## config.mk

```make
export PLATFORM = ihp-sg13g2
export DESIGN_NAME = fright_timer_flat
export DESIGN_NICKNAME = d
export VERILOG_FILES = /design/src/rtl/fright_timer_if.sv /design/src/rtl/fright_timer.sv /design/src/flat_wrapper.sv
export SDC_FILE = /design/constraint.sdc
export NUM_CORES = 1
export LEC_CHECK = 0
export BUFFER_PORTS_ARGS = -buffer_cell sg13g2_buf_2
export CELL_PAD_IN_SITES_DETAIL_PLACEMENT = 0
export CELL_PAD_IN_SITES_GLOBAL_PLACEMENT = 1
export CORE_MARGIN = 20
export CORE_UTILIZATION = 42
export DETAILED_ROUTE_END_ITERATION = 10
export PLACE_DENSITY_LB_ADDON = 0.1
export SETUP_SLACK_MARGIN = 0.15
export SKIP_CTS_REPAIR_TIMING = 1
export SYNTH_ARGS = -nofsm -noshare
export SYNTH_HDL_FRONTEND = slang
export SYNTH_SLANG_ARGS = --single-unit
```

## constraint.sdc

```tcl
create_clock -name clk -period 2.1 [get_ports clk]
set_clock_uncertainty 0.15 [all_clocks]
set_input_delay 0.315 -clock clk [delete_from_list [all_inputs] [get_ports clk]]
set_output_delay 0.315 -clock clk [all_outputs]
set_load 0.02 [all_outputs]
```

## src/rtl/fright_timer_if.sv

```systemverilog
// fright_timer_if: event, level-table and ghost-control signals of the fright timer
interface fright_timer_if;
   logic        frame_tick;
   logic        pause;
   logic        level_clear;
   logic        energizer_eaten;
   logic        ghost_eaten;
   logic [3:0]  fright_time;
   logic [2:0]  fright_flashes;
   logic        fright_active;
   logic        ghost_flash;
   logic        ghost_reverse;
   logic        fright_end;
   logic        points_valid;
   logic [10:0] ghost_points;
   modport master (
      output frame_tick, pause, level_clear, energizer_eaten, ghost_eaten, fright_time, fright_flashes,
      input  fright_active, ghost_flash, ghost_reverse, fright_end, points_valid, ghost_points
   );
   modport slave (
      input  frame_tick, pause, level_clear, energizer_eaten, ghost_eaten, fright_time, fright_flashes,
      output fright_active, ghost_flash, ghost_reverse, fright_end, points_valid, ghost_points
   );
endinterface

```

## src/rtl/fright_timer.sv

```systemverilog
// fright_timer: frightened-mode countdown, end-of-fright flashing and escalating ghost score
module fright_timer #(
   parameter int TICKS_PER_SEC = 60,
   parameter int FLASH_HALF    = 12
) (
   input logic           clk,
   input logic           rst_n,
   fright_timer_if.slave bus
);
   typedef enum logic [1:0] {IDLE, FRIGHT, FLASH} state_t;
   localparam logic [15:0] TPS        = 16'(TICKS_PER_SEC);
   localparam logic [15:0] FLASH_SPAN = 16'(2 * FLASH_HALF);
   localparam logic [7:0]  HALF       = 8'(FLASH_HALF);
   state_t      r_state, w_state;
   logic [15:0] r_remaining, w_remaining;
   logic [15:0] r_flash_win, w_flash_win;
   logic [7:0]  r_flash_cnt, w_flash_cnt;
   logic [1:0]  r_combo, w_combo;
   logic        r_active, w_active;
   logic        r_flash, w_flash;
   logic        r_reverse, w_reverse;
   logic        r_end, w_end;
   logic        r_pvalid, w_pvalid;
   logic [10:0] r_points, w_points;
   logic        w_tick, w_armed;
   logic [15:0] w_load_rem, w_load_win, w_rem_dec;
   logic [7:0]  w_cnt_dec;
   assign w_tick     = bus.frame_tick & ~bus.pause;
   assign w_armed    = r_state != IDLE;
   assign w_load_rem = 16'(bus.fright_time) * TPS;
   assign w_load_win = 16'(bus.fright_flashes) * FLASH_SPAN;
   assign w_rem_dec  = r_remaining - 16'd1;
   assign w_cnt_dec  = r_flash_cnt - 8'd1;
   // Next state: level_clear wipes everything; a ghost is scored before any same-cycle energizer reload
   always_comb begin
      w_state     = r_state;
      w_remaining = r_remaining;
      w_flash_win = r_flash_win;
      w_flash_cnt = r_flash_cnt;
      w_combo     = r_combo;
      w_flash     = r_flash;
      w_reverse   = 1'b0;
      w_end       = 1'b0;
      w_pvalid    = 1'b0;
      w_points    = r_points;
      if (bus.level_clear) begin
         w_state     = IDLE;
         w_remaining = '0;
         w_flash_win = '0;
         w_flash_cnt = '0;
         w_combo     = '0;
         w_flash     = 1'b0;
         w_points    = '0;
      end else begin
         if (bus.ghost_eaten && w_armed) begin
            w_points = 11'd200 << r_combo;
            w_pvalid = 1'b1;
            w_combo  = (r_combo == 2'd3) ? 2'd3 : r_combo + 2'd1;
         end
         if (bus.energizer_eaten) begin
            w_reverse = 1'b1;
            if (bus.fright_time == 4'd0) begin
               w_state = IDLE;
            end else begin
               w_remaining = w_load_rem;
               w_flash_win = w_load_win;
               w_combo     = 2'd0;
               w_flash_cnt = HALF;
               w_state     = (w_load_win >= w_load_rem) ? FLASH : FRIGHT;
               w_flash     = w_load_win >= w_load_rem;
            end
         end else if (w_tick && w_armed) begin
            w_remaining = w_rem_dec;
            if (w_rem_dec == 16'd0) begin
               w_state = IDLE;
               w_end   = 1'b1;
               w_flash = 1'b0;
            end else if (r_state == FRIGHT && w_rem_dec <= r_flash_win) begin
               w_state     = FLASH;
               w_flash     = 1'b1;
               w_flash_cnt = HALF;
            end else if (r_state == FLASH) begin
               w_flash     = (w_cnt_dec == 8'd0) ? ~r_flash : r_flash;
               w_flash_cnt = (w_cnt_dec == 8'd0) ? HALF : w_cnt_dec;
            end
         end
      end
      w_active = w_state != IDLE;
   end
   // State and output registers, cleared asynchronously
   always_ff @(posedge clk or negedge rst_n) begin
      if (!rst_n) begin
         r_state     <= IDLE;
         r_remaining <= '0;
         r_flash_win <= '0;
         r_flash_cnt <= '0;
         r_combo     <= '0;
         r_active    <= 1'b0;
         r_flash     <= 1'b0;
         r_reverse   <= 1'b0;
         r_end       <= 1'b0;
         r_pvalid    <= 1'b0;
         r_points    <= '0;
      end else begin
         r_state     <= w_state;
         r_remaining <= w_remaining;
         r_flash_win <= w_flash_win;
         r_flash_cnt <= w_flash_cnt;
         r_combo     <= w_combo;
         r_active    <= w_active;
         r_flash     <= w_flash;
         r_reverse   <= w_reverse;
         r_end       <= w_end;
         r_pvalid    <= w_pvalid;
         r_points    <= w_points;
      end
   end
   assign bus.fright_active = r_active;
   assign bus.ghost_flash   = r_flash;
   assign bus.ghost_reverse = r_reverse;
   assign bus.fright_end    = r_end;
   assign bus.points_valid  = r_pvalid;
   assign bus.ghost_points  = r_points;
endmodule

```

## src/flat_wrapper.sv

```systemverilog
// flat-port wrapper written by rule: the top's interface ports become plain ports
module fright_timer_flat 
#(
   parameter int TICKS_PER_SEC = 60,
   parameter int FLASH_HALF    = 12
)
  (clk, rst_n, bus_frame_tick, bus_pause, bus_level_clear, bus_energizer_eaten, bus_ghost_eaten, bus_fright_time, bus_fright_flashes, bus_fright_active, bus_ghost_flash, bus_ghost_reverse, bus_fright_end, bus_points_valid, bus_ghost_points);
  fright_timer_if bus_i ();
  input logic clk;
  input logic rst_n;
  input wire logic [$bits(bus_i.frame_tick)-1:0] bus_frame_tick;
  input wire logic [$bits(bus_i.pause)-1:0] bus_pause;
  input wire logic [$bits(bus_i.level_clear)-1:0] bus_level_clear;
  input wire logic [$bits(bus_i.energizer_eaten)-1:0] bus_energizer_eaten;
  input wire logic [$bits(bus_i.ghost_eaten)-1:0] bus_ghost_eaten;
  input wire logic [$bits(bus_i.fright_time)-1:0] bus_fright_time;
  input wire logic [$bits(bus_i.fright_flashes)-1:0] bus_fright_flashes;
  output wire logic [$bits(bus_i.fright_active)-1:0] bus_fright_active;
  output wire logic [$bits(bus_i.ghost_flash)-1:0] bus_ghost_flash;
  output wire logic [$bits(bus_i.ghost_reverse)-1:0] bus_ghost_reverse;
  output wire logic [$bits(bus_i.fright_end)-1:0] bus_fright_end;
  output wire logic [$bits(bus_i.points_valid)-1:0] bus_points_valid;
  output wire logic [$bits(bus_i.ghost_points)-1:0] bus_ghost_points;
  assign bus_i.frame_tick = bus_frame_tick;
  assign bus_i.pause = bus_pause;
  assign bus_i.level_clear = bus_level_clear;
  assign bus_i.energizer_eaten = bus_energizer_eaten;
  assign bus_i.ghost_eaten = bus_ghost_eaten;
  assign bus_i.fright_time = bus_fright_time;
  assign bus_i.fright_flashes = bus_fright_flashes;
  assign bus_fright_active = bus_i.fright_active;
  assign bus_ghost_flash = bus_i.ghost_flash;
  assign bus_ghost_reverse = bus_i.ghost_reverse;
  assign bus_fright_end = bus_i.fright_end;
  assign bus_points_valid = bus_i.points_valid;
  assign bus_ghost_points = bus_i.ghost_points;
  fright_timer #(.TICKS_PER_SEC(TICKS_PER_SEC), .FLASH_HALF(FLASH_HALF)) u_core (.clk(clk), .rst_n(rst_n), .bus(bus_i));
endmodule
```

==> results of run 1 <==
## cell usage in the layout, fill, tap and decap left out, drive strengths merged
master	instances
a21o	10
a21oi	37
a221oi	6
a22oi	9
and2	5
and3	2
buf	72
dfrbpq	46
inv	23
mux2	4
nand2	41
nand2b	7
nand3	8
nand3b	4
nand4	1
nor2	41
nor2b	12
nor3	17
nor4	9
o21ai	44
or2	7
or3	2
or4	3
tielo	3
xnor2	4
xor2	3
## stage by stage
stage	total power [mW]	util	instance area [sq um]	std cells	hold WS, ns
global placement	1.65	0.468	5460	403	0.136
finish	2.01	0.486	5680	420	0.139
floorplan	1.54	-	5170	367	0.119
detailed placement	1.65	0.468	5460	403	0.138
global route	2.10	0.486	5680	420	0.132
CTS	2.01	0.480	5600	414	0.126
## logic make-up (layout without fill, tap and decap cells)
group                  count (synthesis)  count (layout)  synth area share
buffers and inverters                 42              95            0.0563
other                                  1               3           0.00141
AO/OA/AOI/OAI                        106             106             0.203
AND/OR/NAND/NOR                      159             159             0.268
XOR/XNOR                               7               7            0.0197
flip-flops                            46              46             0.437
multiplexers                           4               4            0.0144
## power by group
part	total (mW)	switching (mW)	internal (mW)
Sequential	1.30	0.0404	1.26
Combinational	0.354	0.214	0.140
Clock	0.360	0.199	0.161
Total	2.01	0.454	1.56
## worst paths after layout
path	start	end	slack, ns
max in group asynchronous	rst_n	u_core.r_remaining[3]	1.09
worst min register to register	u_core.bus.ghost_points[4]	u_core.bus.ghost_points[4]	0.15
worst max-delay path	u_core.r_remaining[0]	u_core.r_flash_cnt[3]	0.27
min in group clk	bus_level_clear	u_core.r_remaining[6]	0.14
worst min-delay path	rst_n	u_core.r_flash_cnt[1]	0.14
worst max register to register	u_core.r_remaining[0]	u_core.r_flash_cnt[3]	0.27
## flip-flops by register name, indices dropped and copies added, names as in the netlist
name	cells
u_core.r_state	2
u_core.bus.points_valid	1
u_core.bus.ghost_reverse	1
u_core.bus.ghost_flash	1
u_core.bus.fright_active	1
u_core.r_flash_win	5
u_core.bus.fright_end	1
u_core.r_combo	2
u_core.r_flash_cnt	8
u_core.r_remaining	16
u_core.bus.ghost_points	8
## layout make-up
type | instances | share of cell area
clock buffer | 9 | 0.0230
sequential | 46 | 0.399
clock inverter | 2 | 0.00192
timing repair buffer | 63 | 0.0911
multi-input combinational | 276 | 0.461
tie | 3 | 0.00384
inverter | 21 | 0.0201
## layer usage
| metal | share of wire | global-route usage | vias up |
|---|---|---|---|
| Metal4 | 0.039 | 0.00103 | 0 |
| Metal2 | 0.51 | 0.155 | 1174 |
| Metal5 | 0 | 0 | - |
| Metal3 | 0.45 | 0.110 | 60 |
| Metal1 | - | - | 1400 |
## cells in the mapped netlist
master	instances
nor2_1	41
buf_4	1
nand3b_1	4
or4_1	3
nand3_1	8
inv_1	21
buf_1	19
a22oi_1	9
and3_1	2
a21oi_1	37
nand2b_1	7
dfrbpq_1	46
xnor2_1	4
a221oi_1	6
or3_2	1
tielo	1
buf_8	1
nor4_2	2
mux2_1	3
nor4_1	7
mux2_2	1
and2_1	5
xor2_1	3
a21o_1	10
nand4_1	1
nor3_1	17
or2_1	7
or3_1	1
o21ai_1	44
nand2_1	41
nor2b_1	12
## worst max-delay path, delay by kind of cell (launching register included)
kind	cells	cell delay (ns)
AO/OA/AOI/OAI	4	0.49
buffers and inverters	2	0.26
flip-flops	1	0.22
AND/OR/NAND/NOR	4	0.60
==> metrics, run 1 <==
DR WL Metal4 406 um; # IOs 30; port bufs 26; cell count after synthesis 365; num tapcells 0; Total Routing Usage GR 0.0653; Synth Register Bits 46; CTS buffer count 9; Worst Max-Slew Pin Slew 0.315 ns; Max-Cap Viols 0; max-fanout violation count 0; DP HPWL 8140 um; synthesized cell area 0.00515 sq mm; Max Buffers Root-to-Sink 2; worst vdd ir 4080 uV; CP required 2.05 ns; DRT Wirelength 10400 um; PnR worst setup slack between 0.2 and 0.3 ns; Crit. End Element flop; HP Class in2async; RSZ-0062 raised after global routing false; clock tree root driver cell buf_4; CP max FO 8; Antenna Violating Nets Remaining 0; final hold violations 0; Final nets 434; Via density 6.27; initial DRC count 108; Slowest-stage cell, CP or4_1; synthesis warning total 1; Rel. slew slack 0.874; Mapped Avg Cell Area 14.1 sq um; Distinct cells, synth 31; Die Wd 151 um; status complete, no violations; largest cells by area after synthesis dfrbpq_1, o21ai_1, a21oi_1; Fillers slightly above 700; CTS tree built; Core Rows 28; share of the synthesized area in the top cell type 0.437; Pre-Repair DR Iteration Count 4; Worst-Skew Late Latency 0.23 ns; clock sink total 46; Metal3 wire length 4680 um; Metal2 Wirelength around 5400 um; cell accounting for the most synthesized area dfrbpq_1; share of layout cells above drive strength 1 0.119; Worst-path clk slew 0.05 ns; GRT overflow 0; Total Neg Setup Slack 0 ns; largest net degree at the start of global routing 9; CP Data Arrival Time 1.78 ns; FF-to-FF path depth 10; sequential area share after synthesis 0.437; fmax 547 MHz; worst path cell trace or4_1 > o21ai_1 > a21oi_1 > nor4_2 > nand2_2 > a221oi_1 > buf_2 > buf_1 > nand2_1 > a22oi_1; crit path time final roughly 1.8 ns; Storage cell area 0.00226 sq mm; via count 2634; drt drc 0; endpoints failing setup 0; gpl congestion 0.478; fin. max-slew vios 0; Power Dens Cells 354 mW/mm^2; Multi-input gate area 0.00262 sq mm; Startpoint Class flop; Final Cycle Share 0.871; H-tree Lvls 3; Core Area 0.0117 sq mm; per-cell routed wire length 24.9 um; # diodes 0; Crit Path Class reg2reg; first-pass GRT wire length 16700 um; Layout Area Growth over Synthesis 10.1%; initial core utilization 0.441; P_leak roughly 400 nW; total die area 0.0227 sq mm; Die Span Y between 150 and 200 um; initial antenna violation count 0; setup slack at placement 0.146 ns; CP max stage delay 0.29 ns; vias in the first global route 2703
No activity file was read; power rests on OpenSTA's default activity.
==> run 2: changes to the inputs <==
==> constraint.sdc (replaced) <==
create_clock -name clk -period 2.1 [get_ports clk]
set_clock_uncertainty 0.15 [all_clocks]
set_input_delay 0.63 -clock clk [delete_from_list [all_inputs] [get_ports clk]]
set_output_delay 0.63 -clock clk [all_outputs]
set_load 0.02 [all_outputs]
==> run 2 against run 1 <==
Flip-flop and latch count unchanged. Critical path depth is the same. Sequential share of layout area decreased by 0.67 points. Power rose by 0.19%. Via count rose by 3.0%. Routed wire length grew 3.1%.
==> metrics, run 2 (synthesis results as in run 1) <==
clock tree root driver cell buf_4; CP Data Arrival Time 1.85 ns (+0.07 ns); Metal2 Wirelength 5610 um (+4.5%); Worst-Skew Late Latency 0.23 ns (about the same); share of layout cells above drive strength 1 0.114 (-0.00536); highest-count cells in the layout ignoring fill and taps o21ai_1, buf_1, dfrbpq_1; Worst Max-Slew Pin Slew 0.295 ns (-0.0203 ns); RSZ-0062 raised after global routing false; RR Endpoint u_core.r_flash_cnt[2]; Final Cycle Share 0.897 (+0.0263); port bufs 26 (unchanged); Total Routing Usage GR 0.0685 (+0.00328); crit path time final 1.88 ns (+0.0553 ns); Pre-Repair DR Iteration Count 4 (unchanged); DR WL Metal4 254 um (-37%); initial DRC count 124 (+15%); Multi-input gate area 0.00263 sq mm (+0.55%); Startpoint Class flop; endpoints failing setup 0 (unchanged); Core Area 0.0117 sq mm (unchanged); setup slack at placement 0.0908 ns (-0.0549 ns); GRT overflow 0 (unchanged); cell count after placement 414 (+2.7%); # diodes 0 (unchanged); gpl congestion 0.475 (-0.67%); PnR worst setup slack 0.216 ns (-0.0553 ns); Layout Area Growth over Synthesis 11.7%; Via density 6.29 (+0.33%); Final nets 445 (+2.5%); H-tree Lvls 3 (unchanged); Rel. slew slack 0.882 (+0.00808); max-fanout violation count 0 (unchanged); P_leak 388 nW (-2.1%); final hold violations 0 (unchanged); Top reg by flops u_core.r_remaining; Layout Cells excl Fill 431 (+2.6%); DRT Wirelength 10800 um (+3.1%); total die area 0.0227 sq mm (unchanged); initial antenna violation count 0 (unchanged); HP Class reg2reg; Crit Path Class reg2reg; Die Span Y 151 um (unchanged); Max-Cap Viols 0 (unchanged); initial core utilization 0.441 (unchanged); Storage cell area 0.00226 sq mm (-0.24%); vias in the first global route 2821 (+4.4%); Metal3 wire length 4910 um (+5.0%); WHS Path Cells 2; CP max FO 7 (-1); # IOs 30 (unchanged); CTS tree built; Fillers 720 (+0.98%); drt drc 0 (unchanged); first-pass GRT wire length 17300 um (+3.6%); FF-to-FF path depth 10 (unchanged); Max Buffers Root-to-Sink 2 (unchanged); fin. max-slew vios 0 (unchanged); Design Power 2.01 mW (+0.19%); hold_sp u_core.bus.ghost_points[5]; DP HPWL 8470 um (+4.0%); via count 2712 (+3.0%); Power Dens Cells 350 mW/mm^2 (-1.3%); Antenna Violating Nets Remaining 0 (unchanged); per-cell routed wire length 25.0 um (+0.48%); worst vdd ir 4080 uV (about the same); CP required 2.06 ns (about the same); fin util 0.493 (+0.00714); CTS buffer count 9 (unchanged); Worst-path clk slew 0.05 ns (about the same); Crit. End Element flop; clock sink total 46 (unchanged); max FFs per register 16 (unchanged); R2R Path Start u_core.r_remaining[3]; largest net degree at the start of global routing 9 (unchanged); WHS Endpoint u_core.bus.ghost_points[5]; worst reg-to-reg setup slack 0.22 ns (-0.06 ns); Die Wd 151 um (unchanged); status complete, no violations; Total Neg Setup Slack 0 ns (unchanged); Core Rows 28 (unchanged); num tapcells 0 (unchanged); fmax 531 MHz (-2.9%)
-- run 2: worst max-delay path by stage --
stage,from,cells after the start,endpoint
after global routing,u_core.r_remaining[1],9,u_core.r_flash_cnt[2]
after detailed placement,bus_fright_time[0],9,u_core.r_flash_cnt[1]
after CTS,u_core.r_remaining[0],9,u_core.r_flash_cnt[1]
final,u_core.r_remaining[3],10,u_core.r_flash_cnt[2]
after global placement,bus_fright_time[0],9,u_core.bus.ghost_flash
after floorplan,bus_fright_time[3],11,u_core.r_flash_cnt[2]
-- run 2: metrics by stage --
step           cell area (sq um)  hold WS, ns
3_5_place_dp                5540        0.138
6_report                    5760        0.149
5_1_grt                     5760        0.162
2_1_floorplan               5200        0.119
4_1_cts                     5680        0.151
3_3_place_gp                5540        0.135
-- run 2: area by class of cell --
class / count / area share
Clock buffer: 9 / 0.0227
Clock inverter: 2 / 0.00189
Inverter: 21 / 0.0198
Multi-Input combinational cell: 276 / 0.457
Sequential cell: 46 / 0.392
Tie cell: 3 / 0.00378
Timing Repair Buffer: 74 / 0.103
-- run 2: worst max-delay path, cell delays in order (launching register included) --
cell,delay (ns)
dfrbpq_1,0.24
or4_1,0.24
buf_1,0.12
nand3_1,0.05
a22oi_1,0.07
nor4_2,0.22
nand2_2,0.10
a221oi_1,0.23
buf_1,0.14
mux2_1,0.16
nor2b_1,0.07
-- run 2: metal layers --
metal / GRT usage / part of all wire / vias to the layer above
Metal1: - / - / 1425
Metal2: 0.165 / 0.52 / 1246
Metal3: 0.114 / 0.46 / 41
Metal4: 0 / 0.024 / 0
Metal5: 0 / 0 / -
-- run 2: power by group --
| group | internal [mW] | total (mW) | switching (mW) |
|---|---|---|---|
| Sequential | 1.26 | 1.30 | 0.0405 |
| Clock | 0.161 | 0.354 | 0.193 |
| Combinational | 0.144 | 0.364 | 0.220 |
| Total | 1.56 | 2.01 | 0.454 |
==> run 3: changes to the inputs <==
- CELL_PAD_IN_SITES_DETAIL_PLACEMENT: 0 -> default
- CELL_PAD_IN_SITES_GLOBAL_PLACEMENT: 1 -> default
- PLACE_DENSITY_LB_ADDON: 0.1 -> default
- clock period: 2.1 -> 2.2 ns (I/O delays scaled with it)
==> run 3 against run 2 <==
Count of clock-buffer cells in the layout unchanged. Worst hold slack worse by 0.0043 ns. Combinational power down 6.0%. Critical path depth unchanged. Die area unchanged. Sequential share of layout area up 0.29 points. First-iteration DRC count up 24%. Register-to-register slack better by 0.07 ns. Critical endpoint is now u_core.bus.fright_active. Largest cell class unchanged. Largest power group unchanged.
==> metrics, run 3 (synthesis results as in run 1) <==
Total Routing Usage GR 0.0642 (-0.00432); Die Span Y 151 um (unchanged); initial antenna violation count 0 (unchanged); share of total power in the clock network 0.175 (about the same); total die area 0.0227 sq mm (unchanged); max FFs per register 16 (unchanged); Antenna Violating Nets Remaining 0 (unchanged); Worst-Skew Late Latency 0.23 ns (about the same); Worst Max-Slew Pin Slew 0.346 ns (+0.0515 ns); status complete, no violations; Max Buffers Root-to-Sink 2 (unchanged); initial DRC count 154 (+24%); Total Neg Setup Slack 0 ns (unchanged); gpl congestion 0.499 (+4.9%); CP required 2.16 ns (+0.10 ns); Core Rows 28 (unchanged); largest net degree at the start of global routing 9 (unchanged); Pre-Repair DR Iteration Count 4 (unchanged); cell count after placement 413 (-0.24%); final hold violations 0 (unchanged); share of layout cells above drive strength 1 0.105 (-0.00855); Top reg by flops u_core.r_remaining; Max-Cap Viols 0 (unchanged); highest-count cells in the layout ignoring fill and taps dfrbpq_1, o21ai_1, nor2_1, nand2_1, buf_1; via count 2791 (+2.9%); Final Cycle Share 0.870; H-tree Lvls 3 (unchanged); Final nets 442 (-0.67%); Core Area 0.0117 sq mm (unchanged); Metal4 Use GR 0.00144 (+0.00144); worst vdd ir 4170 uV (+2.4%); fmax 523 MHz; Crit Path Class in2reg; num tapcells 0 (unchanged); Internal Power 1.49 mW (-4.8%); CTS tree built; Rel. slew slack 0.862 (-0.0205); Sw Ratio 0.222 (-0.00345); drt drc 0 (unchanged); Layout Cells excl Fill 428 (-0.70%); first-pass GRT wire length 16500 um (-4.3%); GRT overflow 0 (unchanged); per-cell routed wire length 23.8 um (-4.9%); endpoints failing setup 0 (unchanged); CP max FO 8 (+1); P_leak 392 nW (+1.2%); clock tree root driver cell buf_4; Power Dens Cells 335 mW/mm^2 (-4.4%); Worst-path clk slew 0.04 ns (about the same); crit path time final about 1.9 ns; CTS buffer count 9 (unchanged); most common cell after layout, fill and taps aside dfrbpq_1; port bufs 26 (unchanged); Crit. End Element flop; busiest layer in global routing Metal2; DRT Wirelength 10200 um (-5.6%); Die Wd 151 um (unchanged); # diodes 0 (unchanged); share of total power in sequential cells 0.646 (+0.003); GR Metal2 Demand/Resource 0.157 (-0.00825); initial core utilization 0.441 (unchanged); sw power 424 uW (-6.7%); CP Data Arrival Time 1.87 ns (+0.02 ns); Layout Area Growth over Synthesis 10.7%; clock sink total 46 (unchanged); Via density 6.52 (+3.6%); Metal3 GRT Util 0.104 (-0.00998); vias in the first global route 2691 (-4.6%); DP HPWL 7950 um (-6.1%); fin util 0.489 (-0.00435); Logic pwr share 0.179 (-0.002); HP Class reg2reg; Startpoint Class input port; fin. max-slew vios 0 (unchanged); RSZ-0062 raised after global routing false; # IOs 30 (unchanged); max-fanout violation count 0 (unchanged)
## run 3: power by group through the flow
stage | Clock [mW] | Sequential (mW) | Combinational, mW
2_1_floorplan | 0 | 1.24 | 0.230
3_3_place_gp | 0 | 1.25 | 0.323
3_5_place_dp | 0 | 1.25 | 0.332
4_1_cts | 0.347 | 1.23 | 0.333
5_1_grt | 0.378 | 1.24 | 0.380
6_report | 0.334 | 1.23 | 0.342
## run 3: final timing paths
kind                                              from                     endpoint  slack (ns)  cells past startpoint
setup / recovery                    bus_fright_time[2]     u_core.bus.fright_active        0.29                     10
hold / removal             u_core.bus.ghost_points[10]  u_core.bus.ghost_points[10]        0.14                      2
setup reg to reg                 u_core.r_remaining[4]        u_core.r_flash_cnt[7]        0.29                     10
hold reg to reg            u_core.bus.ghost_points[10]  u_core.bus.ghost_points[10]        0.14                      2
max in group asynchronous                        rst_n   u_core.bus.ghost_points[3]        0.89                      3
min in group asynchronous                        rst_n        u_core.r_flash_win[3]        0.53                      1
## run 3: per-layer routing
layer	wire (um)	part of all wire	up-vias
Metal5	0	0	-
Metal4	530	0.052	0
Metal3	4700	0.46	75
Metal2	4940	0.49	1289
Metal1	-	-	1427
## run 3: cell type report
type | count | area [sq um]
Sequential cell | 46 | 2250
Clock buffer | 9 | 131
Inverter | 21 | 114
Multi-Input combinational cell | 276 | 2600
Tie cell | 3 | 21.8
Fill cell | 713 | 5980
Clock inverter | 2 | 10.9
Timing Repair Buffer | 71 | 573
## run 3: critical path, stage by stage
cell and delay, ns:
buf_2 0.06, buf_1 0.15, nor3_1 0.09, or2_1 0.13
a21oi_1 0.08, o21ai_1 0.07, a221oi_1 0.21, nor2_1 0.09
nor4_1 0.21, nand3b_1 0.12
## run 3: metrics by stage
stage | setup WS, ns | hold WS, ns | area (sq um) | power (mW)
6_report | 0.286 | 0.144 | 5710 | 1.91
3_3_place_gp | 0.0864 | 0.136 | 5530 | 1.57
2_1_floorplan | 0.162 | 0.119 | 5170 | 1.47
3_5_place_dp | 0.0392 | 0.137 | 5530 | 1.58
5_1_grt | 0.165 | 0.164 | 5710 | 1.99
4_1_cts | 0.0923 | 0.150 | 5680 | 1.91
